File: config.mk
export PLATFORM = ihp-sg13g2
export DESIGN_NAME = magnitude_uart_tx
export DESIGN_NICKNAME = d
export VERILOG_FILES = /design/src/rtl/magnitude_uart_tx.sv
export SDC_FILE = /design/constraint.sdc
export NUM_CORES = 1
export LEC_CHECK = 0
export BUFFER_PORTS_ARGS = -buffer_cell sg13g2_buf_2
export CAP_MARGIN = 30
export CORE_MARGIN = 20
export CORE_UTILIZATION = 55
export DETAILED_ROUTE_END_ITERATION = 16
export PLACE_DENSITY = 0.78
export SYNTH_ARGS = -nofsm -noshare
export SYNTH_HDL_FRONTEND = slang
export SYNTH_SLANG_ARGS = --single-unit
export TNS_END_PERCENT = 10
File: constraint.sdc
create_clock -name clk -period 1.6 [get_ports clk]
set_input_delay 0.16 -clock clk [delete_from_list [all_inputs] [get_ports clk]]
set_output_delay 0.16 -clock clk [all_outputs]
set_load 0.05 [all_outputs]
File: src/rtl/magnitude_uart_tx.sv
// Buffers 32-bit magnitude words in a small FIFO and sends each one over a UART 8N1 line
// as four bytes, most significant byte first, LSB first within each byte.
module magnitude_uart_tx #(
    parameter int CLKS_PER_BIT = 868,
    parameter int FIFO_DEPTH   = 8,
    parameter int ADDR_W       = 3
) (
    input  logic              clk,
    input  logic              rst,
    input  logic [31:0]       mag_data,
    input  logic              mag_valid,
    output logic              mag_ready,
    output logic              tx,
    output logic              busy,
    output logic [ADDR_W:0]   fifo_count
);

    localparam int BAUD_W = (CLKS_PER_BIT > 2) ? $clog2(CLKS_PER_BIT) : 1;
    localparam logic [BAUD_W-1:0] BAUD_LAST  = BAUD_W'(CLKS_PER_BIT - 1);
    localparam logic [ADDR_W:0]   COUNT_FULL = (ADDR_W + 1)'(FIFO_DEPTH);

    typedef enum logic [1:0] {
        IDLE  = 2'd0,
        START = 2'd1,
        DATA  = 2'd2,
        STOP  = 2'd3
    } state_e;

    state_e              state_q, state_d;
    logic [BAUD_W-1:0]   baud_q, baud_d;
    logic [2:0]          bit_q, bit_d;
    logic [1:0]          byte_q, byte_d;
    logic [31:0]         shreg_q, shreg_d;
    logic                tx_q, tx_d;
    logic                busy_q, busy_d;
    logic [ADDR_W-1:0]   wr_ptr_q, wr_ptr_d;
    logic [ADDR_W-1:0]   rd_ptr_q, rd_ptr_d;
    logic [ADDR_W:0]     count_q, count_d;
    logic [31:0]         mem_q [FIFO_DEPTH];

    logic                push_s;
    logic                pop_s;
    logic                full_s;
    logic                baud_done_s;
    logic [31:0]         head_s;

    assign full_s      = (count_q == COUNT_FULL);
    assign mag_ready   = !full_s && !rst;
    assign push_s      = mag_valid && mag_ready;
    assign baud_done_s = (baud_q == BAUD_LAST);
    assign head_s      = mem_q[rd_ptr_q];

    assign tx         = tx_q;
    assign busy       = busy_q;
    assign fifo_count = count_q;

    // FIFO storage; contents need no reset because the pointers and count gate every read
    always_ff @(posedge clk) begin
        if (push_s) begin
            mem_q[wr_ptr_q] <= mag_data;
        end
    end

    // FIFO pointer and occupancy next-state; pointers wrap naturally at the power-of-2 depth
    always_comb begin
        wr_ptr_d = wr_ptr_q;
        rd_ptr_d = rd_ptr_q;
        count_d  = count_q;
        if (push_s) begin
            wr_ptr_d = wr_ptr_q + ADDR_W'(1);
        end else begin
            wr_ptr_d = wr_ptr_q;
        end
        if (pop_s) begin
            rd_ptr_d = rd_ptr_q + ADDR_W'(1);
        end else begin
            rd_ptr_d = rd_ptr_q;
        end
        case ({push_s, pop_s})
            2'b10:   count_d = count_q + (ADDR_W + 1)'(1);
            2'b01:   count_d = count_q - (ADDR_W + 1)'(1);
            default: count_d = count_q;
        endcase
    end

    // Serializer FSM next-state; tx and busy are computed from the next state so both leave flops
    always_comb begin
        state_d = state_q;
        baud_d  = baud_q;
        bit_d   = bit_q;
        byte_d  = byte_q;
        shreg_d = shreg_q;
        pop_s   = 1'b0;
        tx_d    = 1'b1;
        busy_d  = 1'b0;

        case (state_q)
            IDLE: begin
                if (count_q != '0) begin
                    pop_s   = 1'b1;
                    shreg_d = head_s;
                    byte_d  = 2'd0;
                    bit_d   = 3'd0;
                    baud_d  = '0;
                    state_d = START;
                end else begin
                    state_d = IDLE;
                end
            end
            START: begin
                if (baud_done_s) begin
                    baud_d  = '0;
                    bit_d   = 3'd0;
                    state_d = DATA;
                end else begin
                    baud_d  = baud_q + BAUD_W'(1);
                end
            end
            DATA: begin
                if (baud_done_s) begin
                    baud_d = '0;
                    if (bit_q == 3'd7) begin
                        bit_d   = 3'd0;
                        state_d = STOP;
                    end else begin
                        bit_d   = bit_q + 3'd1;
                    end
                end else begin
                    baud_d = baud_q + BAUD_W'(1);
                end
            end
            STOP: begin
                if (baud_done_s) begin
                    baud_d = '0;
                    // Next byte follows immediately; after the last byte spend one cycle in IDLE
                    if (byte_q != 2'd3) begin
                        byte_d  = byte_q + 2'd1;
                        shreg_d = {shreg_q[23:0], 8'h00};
                        state_d = START;
                    end else begin
                        state_d = IDLE;
                    end
                end else begin
                    baud_d = baud_q + BAUD_W'(1);
                end
            end
            default: begin
                state_d = IDLE;
            end
        endcase

        case (state_d)
            START:   tx_d = 1'b0;
            DATA:    tx_d = shreg_d[5'd24 + {2'b00, bit_d}];
            default: tx_d = 1'b1;
        endcase
        busy_d = (state_d != IDLE);
    end

    // State registers; reset abandons any frame in flight and flushes the FIFO
    always_ff @(posedge clk or posedge rst) begin
        if (rst) begin
            state_q  <= IDLE;
            baud_q   <= '0;
            bit_q    <= 3'd0;
            byte_q   <= 2'd0;
            shreg_q  <= 32'd0;
            tx_q     <= 1'b1;
            busy_q   <= 1'b0;
            wr_ptr_q <= '0;
            rd_ptr_q <= '0;
            count_q  <= '0;
        end else begin
            state_q  <= state_d;
            baud_q   <= baud_d;
            bit_q    <= bit_d;
            byte_q   <= byte_d;
            shreg_q  <= shreg_d;
            tx_q     <= tx_d;
            busy_q   <= busy_d;
            wr_ptr_q <= wr_ptr_d;
            rd_ptr_q <= rd_ptr_d;
            count_q  <= count_d;
        end
    end

endmodule

==> run summary, run 1 <==
The remaining antenna violation count is 0, and the max-fanout violation count is 0. The count of H-tree levels built during CTS is 3. For the worst setup path, the data required time is 1.77 ns. For the number of hold violations in the final report, the log shows 0. For this design, the sink count on the clock tree is 317. The initial utilization of the core area, before any placement, comes to 56.5%. Setup slack on the worst reg-to-reg path comes out at 0.09 ns. The mean number of vias per cell is 6.13, and the post-layout net count is 1448. In the detailed route, the total length drawn on Metal4 is 727 um. The run finished with clean final reports. The logs give 0.0475 sq mm for the core box area and 31400 um for the final HPWL from detailed placement. The largest individual stage delay along the critical path comes from the cell sg13g2_and4_2. Once placement completed, the tool counted placed cells totaling 1360. The netlist uses 36 different library cells. The number of standard cells after synthesis came out at 1045. VDD sags by at most 0.0144 V. The logs give 66800 um for the wire length of the first global-routing pass and 0.00976 ns for the clock skew after layout.

For this run, design rule violations remaining after detail routing come to 0. The post-synthesis instance area came out at 0.0268 sq mm. The launch point of the worst hold path is mag_data[7]. The worst-case clock buffer depth was 3; the tightest slew margin relative to the limit was 88.5%.

Worst endpoint data arrival time: 1.68 ns. The tools report the final design utilization as 65.7%. The tools report the final max-slew violation count as 0. For this run, the detailed router's first-pass iteration total came to 4. The tool flagged a number of max-cap violations equal to 0.

The cell count of the worst reg-to-reg path works out to 9. The total overflow left after global routing is 0. After clock tree synthesis, the clock-pin slew on the worst setup and hold paths is 0.03 ns.

The run gives 30.2 mW as the total power after layout. The clock latency on the worst-skew pair came out at 0.31 ns. The path with the worst hold slack has its endpoint at mem_q[0][7].

Setup repair after global routing could not meet its margin everywhere. In this run, the number of DRC markers left after iteration 0 of detailed routing was 307. The number of antenna diodes in the final layout is 0. The area growth from synthesis to layout was 16.2%. In the synthesized netlist the dominant register cell turns out to be sg13g2_dfrbpq_1. STA classifies the critical path startpoint as a flop.

The length of routed wiring on Metal2 came out at 22700 um. The tools report the area of the die as 0.0681 sq mm. At the placement stage, the worst setup path has a slack of -0.0320 ns. Routability-driven placement finished with a final weighted congestion of 0.481. Routed length on Metal3: 19600 um. The number of placed I/O pins is 42, and the summed area of non-filler cells in the final layout is 0.0312 sq mm. TritonCTS built the clock tree. Walking the worst path, the cells encountered are and4_1 > and4_2 > buf_8 > buf_2 > a21o_1 > nand3_1 > mux2_1 > mux2_1 > a221oi_1. In this run, synthesis produced a sequential element count of 317. For this run, the register share of the synthesized area comes to 57.9%. Wires add up to 43000 um. The worst setup path is captured at a flop. The power density over the cells is 970 mW/mm^2, and the tap cell count is 0.

The tools report the maximum number of pins on one net before global-route repair as 9. The synthesized area per cell is 25.7 sq um. The origin of the critical flop-to-flop path is baud_q[5]. The count of warnings emitted by yosys came out at 1. The minimum clock period after layout was 1.51 ns. Dividing the detail-routed wire length by the instance count gives 30.5 um. The TritonCTS buffer count was 49. For the number of cell rows, the log shows 57. The tools report the leakage dissipation as 1260 nW. The path class of the tightest hold or removal check is primary input to flop. The share of the clock period used by the worst path after layout is 94.1%. The tools report the capture point of the worst reg-to-reg path as tx.

In this design, the stage delay of the slowest critical-path cell is 0.24 ns. Most repeated library cell on the critical path: sg13g2_mux2_1. The run gives 0.0942 ns as the final worst slack. The number of antenna violations at the first check in global routing came out at 0. Of the cells placed in the final design, the portion with a size suffix greater than 1 is 12.0%. The actual transition at the worst max-transition pin was 0.289 ns. The number of hold buffers added after CTS was 0.

Summing over every cut layer, the via total after detailed routing is 8652. By startpoint and endpoint, the worst setup path is classified as flop to flop. Summed over all failing endpoints, the final setup total negative slack is 0 ns.

For this run, the total global-route usage over all layers was measured as 8.28%. Counting instances, the worst hold path has a depth of 2. The worst hold slack is 0.100 ns. The number of standard cells in the layout, taps in and fillers out came out at 1412. Root buffer cell: sg13g2_buf_8.

The highest clock rate is 0.664 GHz, and the die width is 261 um. The run gives 9548 as the number of global-route vias before repair. The peak fanout along the critical path works out to 7. The tools report the area of placed instances as 0.0290 sq mm.

The die is 261 um tall. The count of buffers added on input and output ports is 41. Setup violations remaining at the end of the flow were counted as 0.
[cells in the mapped netlist, drive strengths merged (13+ instances only)]
master / number / area share [%]
buf: 111 / 4.8
nand2: 45 / 1.2
mux2: 275 / 19
nor2: 24 / 0.72
nor2b: 23 / 0.80
a21oi: 28 / 0.97
o21ai: 51 / 1.7
nand3: 23 / 0.78
mux4: 64 / 9.1
a22oi: 19 / 0.77
inv: 13 / 0.26
dfrbpq: 317 / 58
[worst max-delay path, delay by kind of cell (launching register included)]
| family | cells | cell delay (ns) |
|---|---|---|
| multiplexers | 2 | 0.24 |
| AND/OR/NAND/NOR | 3 | 0.50 |
| buffers and inverters | 2 | 0.21 |
| AO/OA/AOI/OAI | 2 | 0.23 |
| flip-flops | 1 | 0.18 |
[report_power, final]
part	total, mW	switching (mW)	internal (mW)
clock network	6.29	2.21	4.08
registers	17.0	1.33	15.6
logic	6.99	2.61	4.38
[logic make-up after synthesis]
logic type / Yosys count / synth area share, %
AO/OA/AOI/OAI: 111 / 4.12
multiplexers: 339 / 27.7
AND/OR/NAND/NOR: 140 / 4.56
flip-flops: 317 / 57.9
XOR/XNOR: 13 / 0.703
other: 1 / 0.0270
buffers and inverters: 124 / 5.02
[worst max-delay path by stage]
stage	start	endpoint	depth (start not counted)	slack, ns
CTS	fifo_count[2]	mem_q[7][2]	7	0.03
global placement	rd_ptr_q[1]	shreg_q[10]	8	-0.005
floorplan	fifo_count[0]	mem_q[3][10]	9	-0.15
detailed placement	rd_ptr_q[1]	shreg_q[10]	8	-0.03
global route	baud_q[1]	tx	9	-0.02
finish	baud_q[5]	tx	9	0.09
[what timing repair did]
item	in CTS	in global routing
endpoints found under the setup margin	3	96
gates resized for setup	1	14
setup buffers	1	1
pin swaps	1	3
[cells in the final DEF (no fill, tap or decap), types with 6 or more instances in the layout]
master           count
sg13g2_nand2_1      43
sg13g2_dfrbpq_1    316
sg13g2_a21o_1        6
sg13g2_a22oi_1      19
sg13g2_nor2b_1      20
sg13g2_nor2_2        6
sg13g2_a221oi_1      7
sg13g2_xnor2_1      10
sg13g2_o21ai_1      51
sg13g2_and2_1        6
sg13g2_buf_1        74
sg13g2_buf_4        11
sg13g2_a21oi_1      27
sg13g2_nand3_1      23
sg13g2_inv_1        13
sg13g2_mux2_1      272
sg13g2_nor2_1       18
sg13g2_buf_2        75
sg13g2_mux4_1       64
sg13g2_buf_16       40
sg13g2_buf_8        23
sg13g2_tiehi       256
[sequential cells by signal, indices dropped and copies added, names as in the netlist]
name and flops:
bit_q 3, fifo_count 4, shreg_q 32, state_q 2, mem_q 256, tx 1, rd_ptr_q 3, wr_ptr_q 3
byte_q 2, busy 1, baud_q 10
[per-layer routing]
| metal | vias to the layer above | track usage, % | part of all wire [%] |
|---|---|---|---|
| Metal1 | 4597 | - | - |
| Metal2 | 3951 | 20.1 | 53 |
| Metal3 | 104 | 13.7 | 46 |
| Metal4 | 0 | 0 | 1.7 |
| Metal5 | - | 0 | 0 |
[layout make-up]
cell class | instances | area (sq um)
multi-input combinational | 603 | 9980
sequential | 317 | 15500
fill | 2046 | 16300
inverter | 13 | 70.8
clock buffer | 50 | 2050
timing repair buffer | 173 | 1680
tie | 256 | 1860
Note: power is estimated with default switching activity, not from simulation.
==> inputs of run 2 (changes only) <==
==> constraint.sdc (replaced) <==
create_clock -name clk -period 1.6 [get_ports clk]
set_input_delay 0.32 -clock clk [delete_from_list [all_inputs] [get_ports clk]]
set_output_delay 0.32 -clock clk [all_outputs]
set_load 0.05 [all_outputs]
==> run 2 against run 1 <==
Net effect: first-iteration DRC count up 6.2%; largest power group unchanged; power is essentially flat; core utilization increased by 0.18 points; non-clock buffer count is the same; hold slack better by 0.16 ns; critical path depth down 1; critical path type unchanged; register-to-register slack got worse by 0.05 ns; clock power about the same; sequential cell count stayed put; global-route usage fell by 0.056 points; wire length decreased by 0.49%.
==> run summary, run 2 (synthesized netlist as in run 1, its figures left out) <==
Row generation in the floorplan step produced 57 rows. In this run the standard cell core region covers 0.0475 sq mm. Number of placed cells counting well taps: 1358. Average wire per cell in the routed design: 30.3 um. The endpoint required time on the critical path came out at 1.76 ns. The leakage dissipation is 1260 nW, and the post-layout net count is 1448. The final max-slew violation count is 0, and the number of filler instances in the final layout is 2040. Dividing the final minimum period by the clock period gives 97.4%. The cell count of the worst reg-to-reg path is 8.

For the pin with the worst max-slew slack, the measured transition is 0.279 ns. The weighted congestion reported at the end of routability-driven placement is 0.482. Counting stages on the worst path, the most repeated cell is sg13g2_a221oi_1.

The tightest slew margin relative to the limit came out at 88.9%. The highest clock rate was 0.642 GHz. The tools report the count of H-tree levels built during CTS as 3. During tapcell insertion the tool placed 0 well taps. The number of port buffers is 41. The routed layout has 8618 vias. At the worst endpoint, the arrival time is 1.72 ns. The number of global-route vias before repair was 9491; the TritonCTS buffer count was 49. No sink is reached through more buffers than the 3 on the longest clock path. The run gives 0 as the hold-fix buffer count after cts. After global routing the overflow that remains totals 0. For the final design utilization, the log shows 65.8%. Peak fanout along the critical path: 4.

Ranked by flip-flop count, first place goes to mem_q. The tree is rooted in a sg13g2_buf_8. The switching share of total power works out to 20.3%. In the final layout, the registers with the most flip-flops are mem_q x256, shreg_q x32, baud_q x10.

The minimum clock period after layout was 1.56 ns. The slowest stage of the critical path is the sg13g2_and4_1 cell. Summing all flip-flop and latch instances after layout gives 0.0155 sq mm.

Summed over all nets, wire length on Metal3 after detailed routing comes to 19500 um. The number of flip-flops under the largest register name works out to 256. The most common cell after layout, fill and taps aside is sg13g2_dfrbpq_1. The post-route netlist has 13.0% of its cells at a drive strength greater than 1.

Summing all multi-input logic gate instances after layout gives 0.00997 sq mm. The highest routed metal layer is Metal4. Max capacitance violation total: 0. The critical path in this run is classified as flop to flop. Setup repair after global routing could not meet its margin everywhere.

The total global routing track utilization is 8.22%, and the number of placed I/O pins is 42. The first TritonRoute pass finished after 4 iterations. Power spread over the standard cell area amounts to 968 mW/mm^2. The vertical die dimension was 261 um. The maximum single-stage delay on the critical path came out at 0.19 ns.

The remaining antenna violation count was 0. After legalization and detailed placement, the total HPWL measured 31100 um. For the wire length of the first global-routing pass, the log shows 66500 um. STA classifies the critical path startpoint as a flop. For the number of remaining DRC errors, the log shows 0. The worst setup path is captured at a flop. The library cells used most frequently in the layout, excluding fill and tap cells, are sg13g2_dfrbpq_1, sg13g2_mux2_1, sg13g2_tiehi. The share of total power dissipated in the clock network is 20.8%.

The floorplan step defined a die boundary enclosing 0.0681 sq mm. Dividing the detail-routed via count by the number of cells gives 6.10. For the length of routed wiring on Metal2, the log shows 22900 um. The analysis attributes to net switching a power of 6.15 mW.

Internal power comes to 24.1 mW. The number of antenna violations at the first check in global routing was 0. TritonCTS built the clock tree.

The flow ran to the end, and the final reports show no timing, DRC or antenna violations. The worst hold path passes through 2 cells. Max-fanout violation count: 0. For the sum of Metal4 wire segment lengths after detailed routing, the log shows 366 um. The tools report the number of hold violations in the final report as 0. The proportion of power drawn by combinational gates is 23.1%, and the number of violations reported at the end of detailed-routing iteration 0 is 326. Summed over all layers, the routed wires come to 42800 um. The worst min-delay path category is primary input to flop. The tools report the clock skew after layout as 0.00755 ns.

The tree built by TritonCTS fans out to 317 sinks. Clock slew at the register clock pins of the worst setup and hold paths: 0.02 ns. 0 antenna diodes ended up in the layout.

Walking the worst path, the cells encountered are and4_1 > nand4_1 > a21o_1 > a221oi_1 > buf_2 > mux2_2 > mux2_1 > a221oi_1. The maximum number of pins on one net before global-route repair came out at 9. Once the floorplan was initialized, standard cells occupied 56.5% of the core. Sequential cells account for 56.1% of the total power.

The die is 261 um wide. Compared with the post-synthesis result, the final layout area differs by 16.5%. The later pin in the worst-skew pair is clocked with a latency of 0.31 ns. Setup violations remaining at the end of the flow were counted as 0.

Excluding fillers, the count of instances in the completed layout stands at 1412. The peak supply drop was 0.0162 V.
run 2: cell types whose count changed in the layout (fill, tap and decap cells not counted):
| cell | before | now |
|---|---|---|
| sg13g2_buf_4 | 11 | 21 |
| sg13g2_nor4_1 | 1 | 2 |
| sg13g2_buf_8 | 23 | 24 |
| sg13g2_nor4_2 | 1 | 0 |
| sg13g2_buf_2 | 75 | 78 |
| sg13g2_buf_1 | 74 | 60 |
run 2: stage by stage:
stage,cell area (sq um),hold WS (ns),TNS (ns),power [mW],setup WS (ns)
5_1_grt,31300,0.233,-0.0462,31.4,-0.0366
3_3_place_gp,29100,0.274,-0.186,23.8,-0.0684
6_report,31300,0.262,0,30.3,0.0416
3_5_place_dp,29100,0.287,-0.948,24.0,-0.143
2_1_floorplan,28700,0.262,-14.34,22.4,-0.149
4_1_cts,31200,0.237,-0.0236,30.4,-0.0236
run 2: path summary, 6_finish.rpt:
| path | from | end | slack [ns] |
|---|---|---|---|
| max in group asynchronous | rst | shreg_q[25] | 0.92 |
| worst max register to register | baud_q[6] | tx | 0.04 |
| worst min-delay path | mag_data[23] | mem_q[6][23] | 0.26 |
| worst max-delay path | baud_q[6] | tx | 0.04 |
| min in group asynchronous | rst | fifo_count[0] | 0.41 |
| worst min register to register | byte_q[1] | byte_q[1] | 0.30 |
run 2: repair_timing:
action	in CTS	in global routing
setup buffers	0	4
gates resized for setup	2	11
endpoints found under the setup margin	10	93
pin swaps	4	7
run 2: area by class of cell:
class	count	area share, %
flip-flops and latches	317	49.7
multi-input cells	603	31.9
clock buffers	50	6.56
tie cells	256	5.94
repair buffers	173	5.69
inverters	13	0.226
run 2: power by group through the flow:
stage	combinational (mW)	clock, mW	sequential, mW
after global placement	6.84	0	16.9
after global routing	7.53	6.61	17.2
after detailed placement	6.95	0	17.1
final	7.00	6.29	17.0
after floorplan	5.85	0	16.5
after CTS	7.03	6.34	17.0
run 2: critical path: cells and delay by family, from the launching register on:
family / cells / cell delay (ns)
DFF: 1 / 0.18
buffers and inverters: 1 / 0.13
and+or+nand+nor: 2 / 0.35
AOI/OAI and AO/OA: 3 / 0.45
muxes: 2 / 0.30
run 2: metal layers:
layer   track usage [%]  up-vias
Metal5                0        -
Metal4           0.0442        0
Metal3             13.6       98
Metal2             19.9     3946
Metal1                -     4574
